===== src/rtl/acc_sched_pkg.sv =====
// ============================================================================
// Module  : acc_sched_pkg
// Brief   : Shared types and defaults for the bit-serial accumulator sequencer.
// Revision: 1.0
// ============================================================================
`default_nettype none

package acc_sched_pkg;

  typedef enum logic [1:0] {
    IDLE  = 2'd0,
    ISSUE = 2'd1,
    FLUSH = 2'd2,
    CAPT  = 2'd3
  } sched_state_t;

  localparam int MAX_BITS_DEF     = 24;
  localparam int OUTPUT_WIDTH_DEF = 51;

  // Bit-count width able to hold 0..max_bits inclusive.
  function automatic int cnt_w(input int max_bits);
    return $clog2(max_bits + 1);
  endfunction

endpackage

`default_nettype wire


===== src/rtl/acc_bitserial_sched_if.sv =====
// ============================================================================
// Module  : acc_bitserial_sched_if
// Brief   : Command request and result return handshakes of the sequencer.
// Revision: 1.0
// ============================================================================
`default_nettype none

interface acc_bitserial_sched_if
  import acc_sched_pkg::*;
#(
  parameter int OUTPUT_WIDTH = OUTPUT_WIDTH_DEF,
  parameter int CNT_W        = 5
);

  logic                    cmd_valid;
  logic                    cmd_ready;
  logic [CNT_W-1:0]        cmd_nbits;
  logic                    cmd_signed;
  logic                    res_valid;
  logic                    res_ready;
  logic [OUTPUT_WIDTH-1:0] res_data;

  modport master (
    output cmd_valid, cmd_nbits, cmd_signed, res_ready,
    input  cmd_ready, res_valid, res_data
  );

  modport slave (
    input  cmd_valid, cmd_nbits, cmd_signed, res_ready,
    output cmd_ready, res_valid, res_data
  );

endinterface

`default_nettype wire


===== src/rtl/acc_sched_dly.sv =====
// ============================================================================
// Module  : acc_sched_dly
// Brief   : 1-bit STAGES-deep delay line, async reset and synchronous clear.
// Revision: 1.0
// ============================================================================
`default_nettype none

module acc_sched_dly #(
  parameter int STAGES = 2
) (
  input  wire logic clk,
  input  wire logic rst_n,
  input  wire logic clr,
  input  wire logic din,
  output logic      dout
);

  logic [STAGES-1:0] r_sr;

  generate
    if (STAGES == 1) begin : g_single
      always_ff @(posedge clk or negedge rst_n) begin
        if (!rst_n)   r_sr <= '0;
        else if (clr) r_sr <= '0;
        else          r_sr <= din;
      end
    end else begin : g_chain
      always_ff @(posedge clk or negedge rst_n) begin
        if (!rst_n)   r_sr <= '0;
        else if (clr) r_sr <= '0;
        else          r_sr <= {r_sr[STAGES-2:0], din};
      end
    end
  endgenerate

  assign dout = r_sr[STAGES-1];

endmodule

`default_nettype wire


===== src/rtl/acc_bitserial_sched.sv =====
// ============================================================================
// Module  : acc_bitserial_sched
// Brief   : Issues bit-planes MSB-first, times start_acc to the psum latency
//           and returns the captured accumulator result on valid/ready.
// Revision: 1.0
// ============================================================================
`default_nettype none

module acc_bitserial_sched
  import acc_sched_pkg::*;
#(
  parameter int OUTPUT_WIDTH = OUTPUT_WIDTH_DEF,
  parameter int MAX_BITS     = MAX_BITS_DEF,
  parameter int CNT_W        = cnt_w(MAX_BITS_DEF),
  parameter int PSUM_LAT     = 2
) (
  input  wire logic                    clk,
  input  wire logic                    rst_n,
  input  wire logic                    soft_clr,
  acc_bitserial_sched_if.slave         bus,
  output logic                         bit_en,
  output logic [CNT_W-1:0]             bit_idx,
  output logic                         msb_neg,
  output logic                         start_acc,
  input  wire logic [OUTPUT_WIDTH-1:0] acc_nout,
  output logic                         busy
);

  localparam logic [CNT_W-1:0] c_MAX      = CNT_W'(MAX_BITS);
  localparam int               c_FW       = (PSUM_LAT > 1) ? $clog2(PSUM_LAT) : 1;
  localparam logic [c_FW-1:0]  c_FL_LOAD  = c_FW'(PSUM_LAT - 1);

  sched_state_t            r_state;
  logic                    r_bit_en;
  logic [CNT_W-1:0]        r_bit_idx;
  logic                    r_msb_neg;
  logic [c_FW-1:0]         r_fcnt;
  logic                    r_res_valid;
  logic [OUTPUT_WIDTH-1:0] r_res_data;

  logic                    w_cmd_ready;
  logic                    w_accept;
  logic [CNT_W-1:0]        w_neff;

  assign w_cmd_ready = (r_state == IDLE) && !r_res_valid;
  assign w_accept    = bus.cmd_valid && w_cmd_ready && !soft_clr;
  assign w_neff      = (bus.cmd_nbits > c_MAX) ? c_MAX : bus.cmd_nbits;

  // start_acc is tied to the accept pulse, not to the state, so it lands in
  // the right cycle even when it overlaps ISSUE or FLUSH.
  acc_sched_dly #(
    .STAGES (PSUM_LAT)
  ) u_start_dly (
    .clk   (clk),
    .rst_n (rst_n),
    .clr   (soft_clr),
    .din   (w_accept),
    .dout  (start_acc)
  );

  always_ff @(posedge clk or negedge rst_n) begin
    if (!rst_n) begin
      r_state     <= IDLE;
      r_bit_en    <= 1'b0;
      r_bit_idx   <= '0;
      r_msb_neg   <= 1'b0;
      r_fcnt      <= '0;
      r_res_valid <= 1'b0;
      r_res_data  <= '0;
    end else if (soft_clr) begin
      r_state     <= IDLE;
      r_bit_en    <= 1'b0;
      r_bit_idx   <= '0;
      r_msb_neg   <= 1'b0;
      r_fcnt      <= '0;
      r_res_valid <= 1'b0;
    end else begin
      if (r_res_valid && bus.res_ready) begin
        r_res_valid <= 1'b0;
      end
      case (r_state)
        IDLE: begin
          if (w_accept) begin
            if (w_neff != '0) begin
              r_state   <= ISSUE;
              r_bit_en  <= 1'b1;
              r_bit_idx <= w_neff - CNT_W'(1);
              r_msb_neg <= bus.cmd_signed;
            end else begin
              r_state   <= FLUSH;
              r_fcnt    <= c_FL_LOAD;
            end
          end
        end
        ISSUE: begin
          r_msb_neg <= 1'b0;
          if (r_bit_idx == '0) begin
            r_bit_en <= 1'b0;
            r_state  <= FLUSH;
            r_fcnt   <= c_FL_LOAD;
          end else begin
            r_bit_idx <= r_bit_idx - CNT_W'(1);
          end
        end
        FLUSH: begin
          if (r_fcnt == '0) r_state <= CAPT;
          else              r_fcnt  <= r_fcnt - c_FW'(1);
        end
        CAPT: begin
          // Only cycle in which the accumulator output is the final sum.
          r_res_data  <= acc_nout;
          r_res_valid <= 1'b1;
          r_state     <= IDLE;
        end
        default: r_state <= IDLE;
      endcase
    end
  end

  assign bus.cmd_ready = w_cmd_ready;
  assign bus.res_valid = r_res_valid;
  assign bus.res_data  = r_res_data;
  assign bit_en        = r_bit_en;
  assign bit_idx       = r_bit_idx;
  assign msb_neg       = r_msb_neg;
  assign busy          = (r_state != IDLE);

endmodule

`default_nettype wire

===== src/flat_wrapper.sv =====
// flat-port wrapper written by rule: the top's interface ports become plain ports
module acc_bitserial_sched_flat import acc_sched_pkg::*;
#(
  parameter int OUTPUT_WIDTH = OUTPUT_WIDTH_DEF,
  parameter int MAX_BITS     = MAX_BITS_DEF,
  parameter int CNT_W        = cnt_w(MAX_BITS_DEF),
  parameter int PSUM_LAT     = 2
)
  (clk, rst_n, soft_clr, bit_en, bit_idx, msb_neg, start_acc, acc_nout, busy, bus_cmd_valid, bus_cmd_nbits, bus_cmd_signed, bus_res_ready, bus_cmd_ready, bus_res_valid, bus_res_data);
  acc_bitserial_sched_if #(.OUTPUT_WIDTH(OUTPUT_WIDTH), .CNT_W(CNT_W)) bus_i ();
  input  wire logic clk;
  input  wire logic rst_n;
  input  wire logic soft_clr;
  output logic bit_en;
  output logic [CNT_W-1:0] bit_idx;
  output logic msb_neg;
  output logic start_acc;
  input  wire logic [OUTPUT_WIDTH-1:0] acc_nout;
  output logic busy;
  input wire logic [$bits(bus_i.cmd_valid)-1:0] bus_cmd_valid;
  input wire logic [$bits(bus_i.cmd_nbits)-1:0] bus_cmd_nbits;
  input wire logic [$bits(bus_i.cmd_signed)-1:0] bus_cmd_signed;
  input wire logic [$bits(bus_i.res_ready)-1:0] bus_res_ready;
  output wire logic [$bits(bus_i.cmd_ready)-1:0] bus_cmd_ready;
  output wire logic [$bits(bus_i.res_valid)-1:0] bus_res_valid;
  output wire logic [$bits(bus_i.res_data)-1:0] bus_res_data;
  assign bus_i.cmd_valid = bus_cmd_valid;
  assign bus_i.cmd_nbits = bus_cmd_nbits;
  assign bus_i.cmd_signed = bus_cmd_signed;
  assign bus_i.res_ready = bus_res_ready;
  assign bus_cmd_ready = bus_i.cmd_ready;
  assign bus_res_valid = bus_i.res_valid;
  assign bus_res_data = bus_i.res_data;
  acc_bitserial_sched #(.OUTPUT_WIDTH(OUTPUT_WIDTH), .MAX_BITS(MAX_BITS), .CNT_W(CNT_W), .PSUM_LAT(PSUM_LAT)) u_core (.clk(clk), .rst_n(rst_n), .soft_clr(soft_clr), .bus(bus_i), .bit_en(bit_en), .bit_idx(bit_idx), .msb_neg(msb_neg), .start_acc(start_acc), .acc_nout(acc_nout), .busy(busy));
endmodule

===== config.mk =====
export PLATFORM = asap7
export DESIGN_NAME = acc_bitserial_sched_flat
export DESIGN_NICKNAME = d
export VERILOG_FILES = /design/src/rtl/acc_sched_pkg.sv /design/src/rtl/acc_bitserial_sched_if.sv /design/src/rtl/acc_sched_dly.sv /design/src/rtl/acc_bitserial_sched.sv /design/src/flat_wrapper.sv
export SDC_FILE = /design/constraint.sdc
export NUM_CORES = 1
export LEC_CHECK = 0
export ABC_AREA = 1
export BUFFER_PORTS_ARGS = -buffer_cell BUFx2_ASAP7_75t_R
export CAP_MARGIN = 20
export CORE_MARGIN = 1.5
export CORE_UTILIZATION = 47
export CORNER = BC
export DETAILED_ROUTE_END_ITERATION = 8
export GPL_TIMING_DRIVEN = 0
export PLACE_DENSITY = 0.83
export SYNTH_ARGS = -nofsm -noshare
export SYNTH_HDL_FRONTEND = slang
export SYNTH_SLANG_ARGS = --single-unit

===== constraint.sdc =====
# times in ps, capacitances in fF
create_clock -name clk -period 160 [get_ports clk]
set_clock_uncertainty 5 [all_clocks]
set_input_delay 24 -clock clk [delete_from_list [all_inputs] [get_ports clk]]
set_output_delay 24 -clock clk [all_outputs]
set_load 2 [all_outputs]

# Yosys cells after proc, flatten, opt, wreduce, memory -nomap -nowiden
# Cells that the tools add are included.
# word_totals
out_inout_bits	62
inputBits	62
register_bits	64
# op_classes
n_eq_ne	9
n_lt_le_gt_ge	1
n_reduce_logical	19
muxes	31
addsub	3
n_bitwise	1
# ops
cell	n
5-bit 2-to-1 mux	5
1-bit 2-to-1 mux	15
3-bit inequality test (second input constant)	5
2-bit 2-to-1 mux	6
4-bit AND reduction	3
5-bit one-hot mux with 2 select lines	1
5-bit by 1-bit subtractor with 5-bit output (second input constant)	2
2-bit one-hot mux with 4 select lines	1
3-bit AND reduction	2
3-bit nonzero test	2
5-bit > comparator (second input constant)	1
5-bit zero test	1
5-bit nonzero test	1
2-bit equality test (second input constant)	2
1-bit logical AND	4
1-bit one-hot mux with 2 select lines	2
4-bit nonzero test	1
3-bit by 2-bit inequality test with 1-bit output (second input constant)	1
1-bit one-hot mux with 3 select lines	1
2-bit by 1-bit equality test with 1-bit output (second input constant)	1
1-bit zero test	2
2-bit zero test	1
2-bit AND reduction	1
2-bit nonzero test	1
other kinds (2)	2

# Depth between registers and ports, before layout
# Gate-level depths: netlist (run 1).
# depth
depth_word	7
depth_mapped	10
ltp_nobuf	9

# Modules after synthesis
# A second synthesis (run 1) with hierarchy kept.
# unflattened
cells_unflattened	349
hier_area_um2	48.172
# by_module_without_submodules
module	n_inst	area_each_um2	cells_each
acc_bitserial_sched	1	46.977	342
acc_sched_dly	1	1.196	7

# Worst setup path before layout (run 1)
# No wires, ideal clock.
# synth_timing
path_kind	reg-to-reg
from	register u_core.r_state[1]
to	register u_core.r_bit_idx[4], in the netlist u_core.bit_idx[4]
synth_period_minus_slack_ps	180.0
t_arrival_ps	160.0
setup_slack_ps	-20.0
setup_time_ps	15.0
stages_incl_launch_ff	11
path_buffers	1
t_required_ps	140.0
path_cell_list	DFFASRHQNx1 -> BUFx12f -> INVx4 -> NOR2x2 -> NAND2x1 -> NAND2x1 -> INVx1 -> NOR2x1 -> AOI21x1 -> OAI21x1 -> NAND2x1
# synth_via
elab_chain_cells	6
word_cells_on_any_way	12
classes_between	eq/ne: 4; mux: 2; reduce/logical: 6
# synth_rtl
element	line	rtl
from (decl)	acc_bitserial_sched.sv:33	sched_state_t r_state;
from (signal assigned)	acc_bitserial_sched.sv:63	r_state <= IDLE;
from (signal assigned)	acc_bitserial_sched.sv:71	r_state <= IDLE;
from (signal assigned)	acc_bitserial_sched.sv:85	r_state <= ISSUE;
2-bit zero test	acc_bitserial_sched.sv:45, acc_bitserial_sched.sv:81	
1-bit logical AND	acc_bitserial_sched.sv:45	assign w_cmd_ready = (r_state == IDLE) && !r_res_valid;
1-bit logical AND (2 in series)	acc_bitserial_sched.sv:46	assign w_accept = bus.cmd_valid && w_cmd_ready && !soft_clr;
3-bit inequality test (no line)	--	
4-bit AND reduction (no line)	--	
to (signal assigned)	acc_bitserial_sched.sv:87	r_bit_idx <= w_neff - CNT_W'(1);
to (signal assigned)	acc_bitserial_sched.sv:102	r_bit_idx <= r_bit_idx - CNT_W'(1);
to (decl)	acc_bitserial_sched.sv:35	logic [CNT_W-1:0] r_bit_idx;
# Several ways; a longest one is shown, not always the timed one.
# A chain may end at the register's enable or synchronous reset.

# Worst setup path in the final report (run 1)
# layout_timing
from	register u_core.r_state[1]
to	register u_core.r_bit_idx[3], in the netlist u_core.bit_idx[3]
# Same word-level chain as after synthesis.

==> run_results.csv, run 1 <==
group,metric,value,unit
sta,min_period,191,ps
power,pwr-share-clk,11.7,%
critical_path,crit_start,"u_core.r_state[1]$_DFFE_PN0P_",
critical_path,startpoint_type,"flip-flop",
cells_and_area,num_antenna_cells,0,
cts,clk_latency,45,ps
cells_and_area,mostFrequentLayoutCells,"188 x BUFx2, 71 x INVx1, 64 x DFFASRHQNx1, 64 x TIEHIx1",
cells_and_area,layout_commonest_cell,"BUFx2",
critical_path,end_kind,"flip-flop",
yosys,synth_cells,354,
critical_path,reg2regPathDepth,9,
sta,finalCritPeriodShare,120,%
power,p_leak,38.3,nW
global_routing,grt_pass1_wl,2010,um
cells_and_area,layout.nets,703,
cts,h-tree-depth,3,
power,intPower,2.01,mW
place,hpwl,857,um
power,pwr-share-seq,30.0,%
yosys,synth.yosys.seq_area_share,50.5,%
sta,hold_viol,0,
cells_and_area,fillCellCount,482,
sta,rsz0062_at_grt,"true",
power,power_density,46400,nW/um2
global_routing,grtUsageTotal,8.83,%
die,io_pins,124,
sta,fmax,5.23,GHz
sta,slew_violations,0,
cts,clkSlewWorstSetupHoldPaths,23,ps
yosys,synth.ff_latch_count,64,
critical_path,reg2reg_from,"u_core.r_state[1]$_DFFE_PN0P_",
critical_path,crit_required,187,ps
critical_path,cp_cell_sequence,"BUFx12 > BUFx3 > NAND3x1 > OAI21x1 > INVx1 > NOR2x1 > AOI21x1 > NOR2x1 > OAI21x1",
cells_and_area,area_growth_syn_to_layout,50.8,%
cts,cts_sinks,64,
die,fp.dieW,13.1,um
sta,setup_viol,63,
route,vias,4310,
cts,cts_root_buffer,"BUFx2",
run_status,violations,"setup timing",
yosys,yosysWarnings,1,
critical_path,worstPathArrival,218,ps
cts,cts_tree,"done",
power,power_switching,1.35,mW
global_routing,grt_overflow,0,
die,rows,37,
route,ant_nets,0,
cts,clock_path_buffers,2,
power,ir_worst_vdd,15.7,mV
global_routing,grt_max_degree,65,
place,place_area,61.9,um2
die,coreArea,101,um2
sta,max_slew.worst_pin.slew,211,ps
place,port_buffers,120,
die,die_area,172,um2
die,start_util,47.7,%
cells_and_area,drive_gt1_share,42.0,%
yosys,avgSynthCellArea,0.136,um2
run_status,status,"complete, but fails checks",
yosys,synth_cell_type_count,25,
critical_path,critPathSlowestCell,"DFFASRHQNx1",
run,drv_cap,0,
critical_path,critPathMaxFanout,6,
sta,finalSetupTns,-1075,ps
sta,worst_slew_margin_rel,34.1,%
global_routing,first_global_vias,4113,
critical_path,critPathKind,"reg -> reg",
critical_path,r2r_end,"u_core.bit_idx[3]$_DFFE_PN0P_",
power,swShare,40.1,%
route,first_pass_iters,3,
cells_and_area,postLayoutCellArea,72.5,um2
place,gp_congestion,0.524,
yosys,syn_area,48.1,um2
route,drt_iter0_drc,98,
hold_path,hold_path.class,"in -> reg",
route,wl,1290,um
critical_path,max_stage_delay,45,ps
critical_path,r2r_slack,-31,ps
cts,cts_made_buffers,9,
power,power_frac_comb,58.3,%
route,via_per_inst,5.99,
sta,setup_ws,-31.2,ps
cells_and_area,regArea,24.3,um2
route,wire_per_inst,1.79,um
cells_and_area,multi_input_area,18.8,um2
critical_path,cp-endpoint,"u_core.bit_idx[3]$_DFFE_PN0P_",
route,drc,0,
die,die_height,13.1,um
==> cells in the mapped netlist <==
cell	instances	share of area, %
INVx2	1	0.12
AO21x1	56	10
XOR2x2	2	0.67
INVx1	74	6.7
NOR2x1	12	2.2
TIEHIx1	1	0.091
NAND3x1	4	1.3
NOR2x2	3	0.91
NAND2x1	26	4.7
BUFx3	2	0.36
AOI21x1	9	2.2
NOR3x1	3	1.0
INVx4	2	0.36
OR2x2	1	0.18
AND3x1	55	10
AND2x4	1	0.30
BUFx12f	1	0.55
NAND2x2	3	0.91
BUFx2	17	2.6
BUFx6f	1	0.30
OAI22x1	1	0.30
OAI21x1	12	2.9
AND2x2	2	0.36
DFFASRHQNx1	64	50
AO32x1	1	0.24
==> per-layer routing <==
layer	global-route usage, %	wire length [um]	part of all wire [%]	up-vias
M2	18.7	439	34	2276
M7	0	0	0	-
M6	0	0	0	0
M1	-	-	-	1620
M5	3.56	62	4.8	0
M4	2.66	137	11	73
M3	18.2	650	50	341
==> how the worst min path moves through the flow <==
stage / to / start / cells past startpoint
final: u_core.bus.res_data[46]$_DFFE_PN0P_ / acc_nout[46] / 4
after global routing: u_core.bus.res_data[36]$_DFFE_PN0P_ / acc_nout[36] / 4
after CTS: u_core.bus.res_data[40]$_DFFE_PN0P_ / acc_nout[40] / 4
after detailed placement: u_core.u_start_dly.r_sr[1]$_DFF_PN0_ / u_core.u_start_dly.r_sr[0]$_DFF_PN0_ / 1
after global placement: u_core.u_start_dly.r_sr[1]$_DFF_PN0_ / u_core.u_start_dly.r_sr[0]$_DFF_PN0_ / 1
after floorplan: u_core.bit_en$_DFFE_PN0P_ / rst_n / 0
==> worst max-delay path: cells and delay by family, from the launching register on <==
kind | cells | cell delay (ps)
AO/OA/AOI/OAI | 3 | 39
AND/OR/NAND/NOR | 3 | 35
flip-flops | 1 | 45
buffers and inverters | 3 | 50
==> metrics by stage <==
stage          utilization (%)  setup WS, ps  total power [mW]  std cells  hold slack [ps]
2_1_floorplan                -         -18.7              2.22        417             2.10
5_1_grt                   71.8         -36.9              3.48        719             1.69
6_report                  71.8         -31.2              3.36        719             5.02
4_1_cts                   70.3         -27.5              3.26        708             3.59
3_5_place_dp              61.4         -29.1              2.67        611             31.1
3_3_place_gp              61.4         -25.9              2.65        611             31.2
==> power groups by stage <==
stage               Sequential [mW]  Clock, mW  Combinational, mW
floorplan                      1.02          0               1.20
finish                         1.01      0.393               1.96
CTS                            1.01      0.396               1.86
global route                   1.02      0.415               2.04
global placement               1.03          0               1.62
detailed placement             1.03          0               1.64
==> area by class of cell <==
class                   count  share of cell area [%]
clock buffers              13                    1.75
repair buffers            214                    23.3
inverters                  77                    4.93
clock inverters             2                   0.201
multi-input cells         192                    26.0
flip-flops and latches     64                    33.5
tie cells                  64                    3.86
plain buffers              19                    3.56
well taps                  74                    2.98
==> cell families (layout without fill, tap and decap cells) <==
group / Yosys count / after routing / share of synthesized area (%)
and+or+nand+nor: 110 / 111 / 21.9
buffers and inverters: 98 / 325 / 11.0
AOI/OAI and AO/OA: 79 / 79 / 15.8
DFF: 64 / 64 / 50.5
xor gates and xnor gates: 2 / 2 / 0.667
other: 1 / 64 / 0.0910
==> state kept, by name, indices dropped and copies added, names as in the netlist <==
signal                   flops
u_core.msb_neg               1
u_core.r_state               2
u_core.bus.res_valid         1
u_core.bit_en                1
u_core.bit_idx               5
u_core.u_start_dly.r_sr      2
u_core.r_fcnt                1
u_core.bus.res_data         51
==> what timing repair did <==
action                                  CTS  global route
hold buffers                             61             0
setup buffers                            16            10
gates resized for setup                  33            22
gates cloned                              6             2
endpoints found under the hold margin    57             0
pin swaps                                20            39
endpoints found under the setup margin   69            70
Note: power is estimated with default switching activity, not from simulation.
==> run 2: changes to the inputs <==
- CORE_UTILIZATION: 47 -> 35
- PLACE_DENSITY: 0.83 -> 0.67
==> run_results.csv, run 2 (same netlist as run 1, synthesis figures left out) <==
group,metric,value,unit
run_status,status,"complete, but fails checks",
run_status,violations,"setup timing",
place,port_buffers,120,
power,power_switching,1.34,mW
cells_and_area,regArea,24.3,um2
die,coreArea,132,um2
cts,cts_root_buffer,"BUFx4",
cts,cts_made_buffers,9,
sta,slew_violations,0,
sta,min_period,186,ps
sta,rsz0062_at_grt,"true",
place,place_area,62.2,um2
hold_path,hold_start,"bus_res_ready",
route,ant_nets,0,
critical_path,startpoint_type,"flip-flop",
route,wl,1220,um
global_routing,grtUsageTotal,6.93,%
route,wire_per_inst,1.67,um
critical_path,reg2reg_from,"u_core.r_state[1]$_DFFE_PN0P_",
cells_and_area,largest_reg_flops,51,
route,first_pass_iters,4,
critical_path,r2r_end,"u_core.bit_idx[3]$_DFFE_PN0P_",
die,io_pins,124,
power,swShare,39.6,%
die,fp.dieW,14.7,um
critical_path,end_kind,"flip-flop",
critical_path,crit_required,187,ps
cts,cts_sinks,64,
route,drt_iter0_drc,114,
cells_and_area,layout_commonest_cell,"BUFx2",
cts,cts_tree,"done",
cells_and_area,fin_util,55.0,%
die,start_util,36.3,%
cells_and_area,multi_input_area,18.7,um2
cells_and_area,layout.nets,702,
power,intPower,2.04,mW
critical_path,reg2regPathDepth,8,
hold_path,hold_path.class,"in -> reg",
critical_path,critPathMaxFanout,6,
cells_and_area,fillCellCount,716,
sta,fmax,5.39,GHz
cts,clk_latency,46,ps
sta,finalSetupTns,-1025,ps
sta,setup_ws,-25.5,ps
hold_path,hold_depth,4,
cts,clkSlewWorstSetupHoldPaths,16,ps
sta,hold_viol,0,
route,drc,0,
cells_and_area,drive_gt1_share,41.9,%
cts,h-tree-depth,3,
power,p_leak,38.5,nW
sta,max_slew.worst_pin.slew,224,ps
power,pwr-share-seq,29.9,%
global_routing,grt_max_degree,65,
die,die_height,14.7,um
cts,clock_path_buffers,2,
global_routing,grt_overflow,0,
power,power_frac_comb,56.8,%
power,ir_worst_vdd,12.1,mV
run,drv_cap,0,
global_routing,first_global_vias,3997,
place,gp_congestion,0.548,
route,via_per_inst,5.64,
critical_path,critPathKind,"reg -> reg",
place,hpwl,863,um
critical_path,r2r_slack,-26,ps
critical_path,worstPathArrival,213,ps
cells_and_area,postLayoutCellArea,72.8,um2
sta,setup_viol,63,
die,die_area,217,um2
global_routing,grt_pass1_wl,1920,um
sta,finalCritPeriodShare,116,%
hold_path,hold_end,"u_core.bus.res_valid$_DFFE_PN0P_",
die,rows,42,
route,vias,4109,
power,power_density,46500,nW/um2
sta,worst_slew_margin_rel,30.1,%
power,pwr-share-clk,13.3,%
cells_and_area,area_growth_syn_to_layout,51.4,%
cells_and_area,mostFrequentLayoutCells,"178 x BUFx2, 71 x INVx1, 64 x DFFASRHQNx1, 64 x TIEHIx1",
cells_and_area,num_antenna_cells,0,
## run 2: changes by cell type in the layout (fill, tap and decap cells not counted), sizes merged
cell and change:
BUF -2, INV +2
## run 2: how the worst max path moves through the flow
stage	slack (ps)	cells past startpoint	from	endpoint
floorplan	-19	10	u_core.r_state[1]$_DFFE_PN0P_	u_core.bit_idx[4]$_DFFE_PN0P_
global placement	-26	10	u_core.r_state[1]$_DFFE_PN0P_	u_core.bit_idx[4]$_DFFE_PN0P_
detailed placement	-28	10	u_core.r_state[1]$_DFFE_PN0P_	u_core.bit_idx[4]$_DFFE_PN0P_
CTS	-27	4	u_core.r_state[1]$_DFFE_PN0P_	bus_cmd_ready
global route	-33	10	u_core.r_state[1]$_DFFE_PN0P_	u_core.bit_idx[4]$_DFFE_PN0P_
finish	-26	8	u_core.r_state[1]$_DFFE_PN0P_	u_core.bit_idx[3]$_DFFE_PN0P_
## run 2: layer usage
layer / wire [um] / global-route usage [%] / up-vias
M6: 0 / 0 / 0
M1: - / - / 1619
M3: 560 / 13.4 / 236
M5: 53 / 2.31 / 0
M4: 132 / 3.01 / 61
M7: 0 / 0 / -
M2: 472 / 15.3 / 2193
## run 2: cell type report
class,count,share of cell area [%]
flip-flops and latches,64,33.3
multi-input cells,192,25.8
repair buffers,211,22.6
inverters,77,4.91
plain buffers,21,3.85
tie cells,64,3.85
well taps,84,3.37
clock buffers,12,1.92
clock inverters,4,0.441
## run 2: critical path: stages, from the launching register on
cell	delay, ps
DFFASRHQNx1	43
BUFx12	24
NAND2x2	15
NOR2x2	14
NAND3x1	17
NAND3x1	11
NOR2x1	15
INVx2	13
OAI21x1	10
## run 2: stage by stage
step                      setup slack [ps]  total power, mW  hold WS [ps]  std cells
after floorplan                      -18.7             2.22          2.10        417
after global placement               -26.2             2.66          31.1        621
after detailed placement             -28.1             2.68          31.0        621
after CTS                            -26.8             3.35         0.241        721
after global routing                 -32.5             3.52         0.188        729
final                                -25.5             3.38          1.88        729
## run 2: power groups by stage
stage | Clock [mW] | Combinational (mW) | Sequential (mW)
global placement | 0 | 1.64 | 1.03
floorplan | 0 | 1.20 | 1.02
CTS | 0.458 | 1.88 | 1.01
finish | 0.449 | 1.92 | 1.01
global route | 0.477 | 2.01 | 1.03
detailed placement | 0 | 1.65 | 1.03
## run 2: repair_timing
item | CTS | global route
hold buffers | 59 | 0
endpoints found under the hold margin | 57 | 0
setup buffers | 19 | 8
pin swaps | 61 | 2
resized for setup | 49 | 4
setup endpoints to repair | 69 | 68
gates cloned | 6 | 0
==> run 3: changes to the inputs <==
- CTS_CLUSTER_SIZE: unset -> 16
- PLACE_DENSITY: 0.67 -> 0.65
- clock period: 160 -> 220 ps (I/O delays scaled with it)
==> run_results.csv, run 3 (same netlist as run 1, synthesis figures left out) <==
group,metric,value,unit
place,gp_congestion,0.550,
critical_path,startpoint_type,"flip-flop",
place,hpwl,867,um
cells_and_area,fillCellCount,708,
sta,setup_viol,0,
route,ant_nets,0,
critical_path,critPathMaxFanout,6,
cts,cts_sinks,64,
die,die_area,217,um2
critical_path,cp_cell_sequence,"BUFx12f > NAND2x2 > NOR2x1 > BUFx2",
global_routing,grt_max_degree,65,
route,wl,1120,um
power,power_switching,908,uW
sta,hold_viol,0,
cts,clock_path_buffers,2,
route,drc,0,
critical_path,reg2regPathDepth,10,
cts,clkSlewWorstSetupHoldPaths,15,ps
power,power_frac_comb,51.8,%
cells_and_area,num_antenna_cells,0,
critical_path,critPathSlowestCell,"DFFASRHQNx1",
power,swShare,39.7,%
global_routing,grtUsageTotal,6.31,%
route,first_pass_iters,3,
die,fp.dieW,14.7,um
global_routing,grt_overflow,0,
power,pwr-share-seq,32.3,%
power,power_density,35400,nW/um2
die,io_pins,124,
cells_and_area,drive_gt1_share,32.2,%
critical_path,critPathKind,"reg -> out",
cells_and_area,mostFrequentLayoutCells,"147 x BUFx2, 74 x INVx1, 64 x DFFASRHQNx1, 64 x TIEHIx1, 56 x AO21x1",
sta,fmax,5.16,GHz
sta,max_slew.worst_pin.slew,214,ps
power,intPower,1.38,mW
global_routing,first_global_vias,3519,
power,pwr-share-clk,15.9,%
cts,cts_setup_buffers,0,
cells_and_area,layout.nets,620,
hold_path,hold_path.class,"in -> reg",
sta,finalSetupTns,0,ps
power,ir_worst_vdd,7.68,mV
run_status,status,"finished clean",
die,die_height,14.7,um
critical_path,end_kind,"output port",
critical_path,max_stage_delay,48,ps
run,drv_cap,0,
sta,min_period,194,ps
critical_path,crit_required,182,ps
power,p_leak,29.9,nW
route,wire_per_inst,1.73,um
cts,cts_tree,"done",
route,vias,3745,
sta,worst_slew_margin_rel,33.2,%
cts,h-tree-depth,3,
cts,cts_resized,0,
route,via_per_inst,5.80,
die,coreArea,132,um2
cells_and_area,area_growth_syn_to_layout,34.6,%
cts,postCtsHoldBufs,4,
sta,rsz0062_at_grt,"false",
die,start_util,36.3,%
cts,cts_root_buffer,"BUFx4",
route,drt_iter0_drc,110,
cells_and_area,largest_reg_flops,51,
critical_path,worstPathArrival,156,ps
global_routing,grt_pass1_wl,1720,um
place,port_buffers,120,
die,rows,42,
hold_path,hold_depth,3,
power,power,2.29,mW
cts,cts_made_buffers,9,
sta,holdWs,3.30,ps
sta,finalCritPeriodShare,88.1,%
cells_and_area,layout_commonest_cell,"BUFx2",
cts,clk_latency,46,ps
sta,slew_violations,0,
run 3: path summary, 6_finish.rpt:
path	startpoint	end	slack [ps]
worst max-delay path	u_core.r_state[1]$_DFFE_PN0P_	bus_cmd_ready	26
worst min-delay path	acc_nout[46]	u_core.bus.res_data[46]$_DFFE_PN0P_	3
worst max register to register	u_core.r_state[1]$_DFFE_PN0P_	u_core.bit_idx[4]$_DFFE_PN0P_	27
worst min register to register	u_core.u_start_dly.r_sr[0]$_DFF_PN0_	u_core.u_start_dly.r_sr[1]$_DFF_PN0_	31
max in group asynchronous	rst_n	u_core.bit_en$_DFFE_PN0P_	145
min in group asynchronous	rst_n	u_core.bus.res_data[19]$_DFFE_PN0P_	25
run 3: area by class of cell:
class,count,area [um2],area share [%]
flip-flops and latches,64,24.3,37.5
inverters,77,3.47,5.36
clock buffers,14,1.85,2.86
tie cells,64,2.80,4.33
plain buffers,21,1.82,2.82
repair buffers,130,9.48,14.6
well taps,84,2.45,3.79
clock inverters,1,0.0875,0.135
multi-input cells,191,18.5,28.6
run 3: per-stage QoR:
stage | area (um2) | util [%] | worst slack (ps) | instances
final | 64.7 | 48.9 | 26.2 | 646
after global routing | 64.7 | 48.9 | 18.9 | 646
after CTS | 64.3 | 48.6 | 24.5 | 640
after detailed placement | 62.0 | 46.9 | 29.8 | 621
after global placement | 62.0 | 46.9 | 32.0 | 621
after floorplan | 50.8 | - | 40.0 | 417
run 3: power groups by stage:
stage	registers [mW]	logic [mW]	clock network (mW)
after floorplan	0.741	0.865	0
after global placement	0.750	1.18	0
after detailed placement	0.752	1.19	0
after CTS	0.741	1.20	0.372
after global routing	0.748	1.25	0.387
final	0.739	1.19	0.365
run 3: worst max-delay path, delay by kind of cell (launching register included):
family / cells / cell delay [ps]
buf+inv: 2 / 36
flops: 1 / 48
simple gates: 2 / 24
run 3: per-layer routing:
layer | wire length, um | vias to the layer above | GRT usage, % | share of wire, %
M7 | 0 | - | 0 | 0
M6 | 0 | 0 | 0 | 0
M5 | 62 | 0 | 2.70 | 5.5
M4 | 117 | 67 | 2.69 | 10
M3 | 483 | 230 | 11.1 | 43
M2 | 453 | 1995 | 14.7 | 41
M1 | - | 1453 | - | -
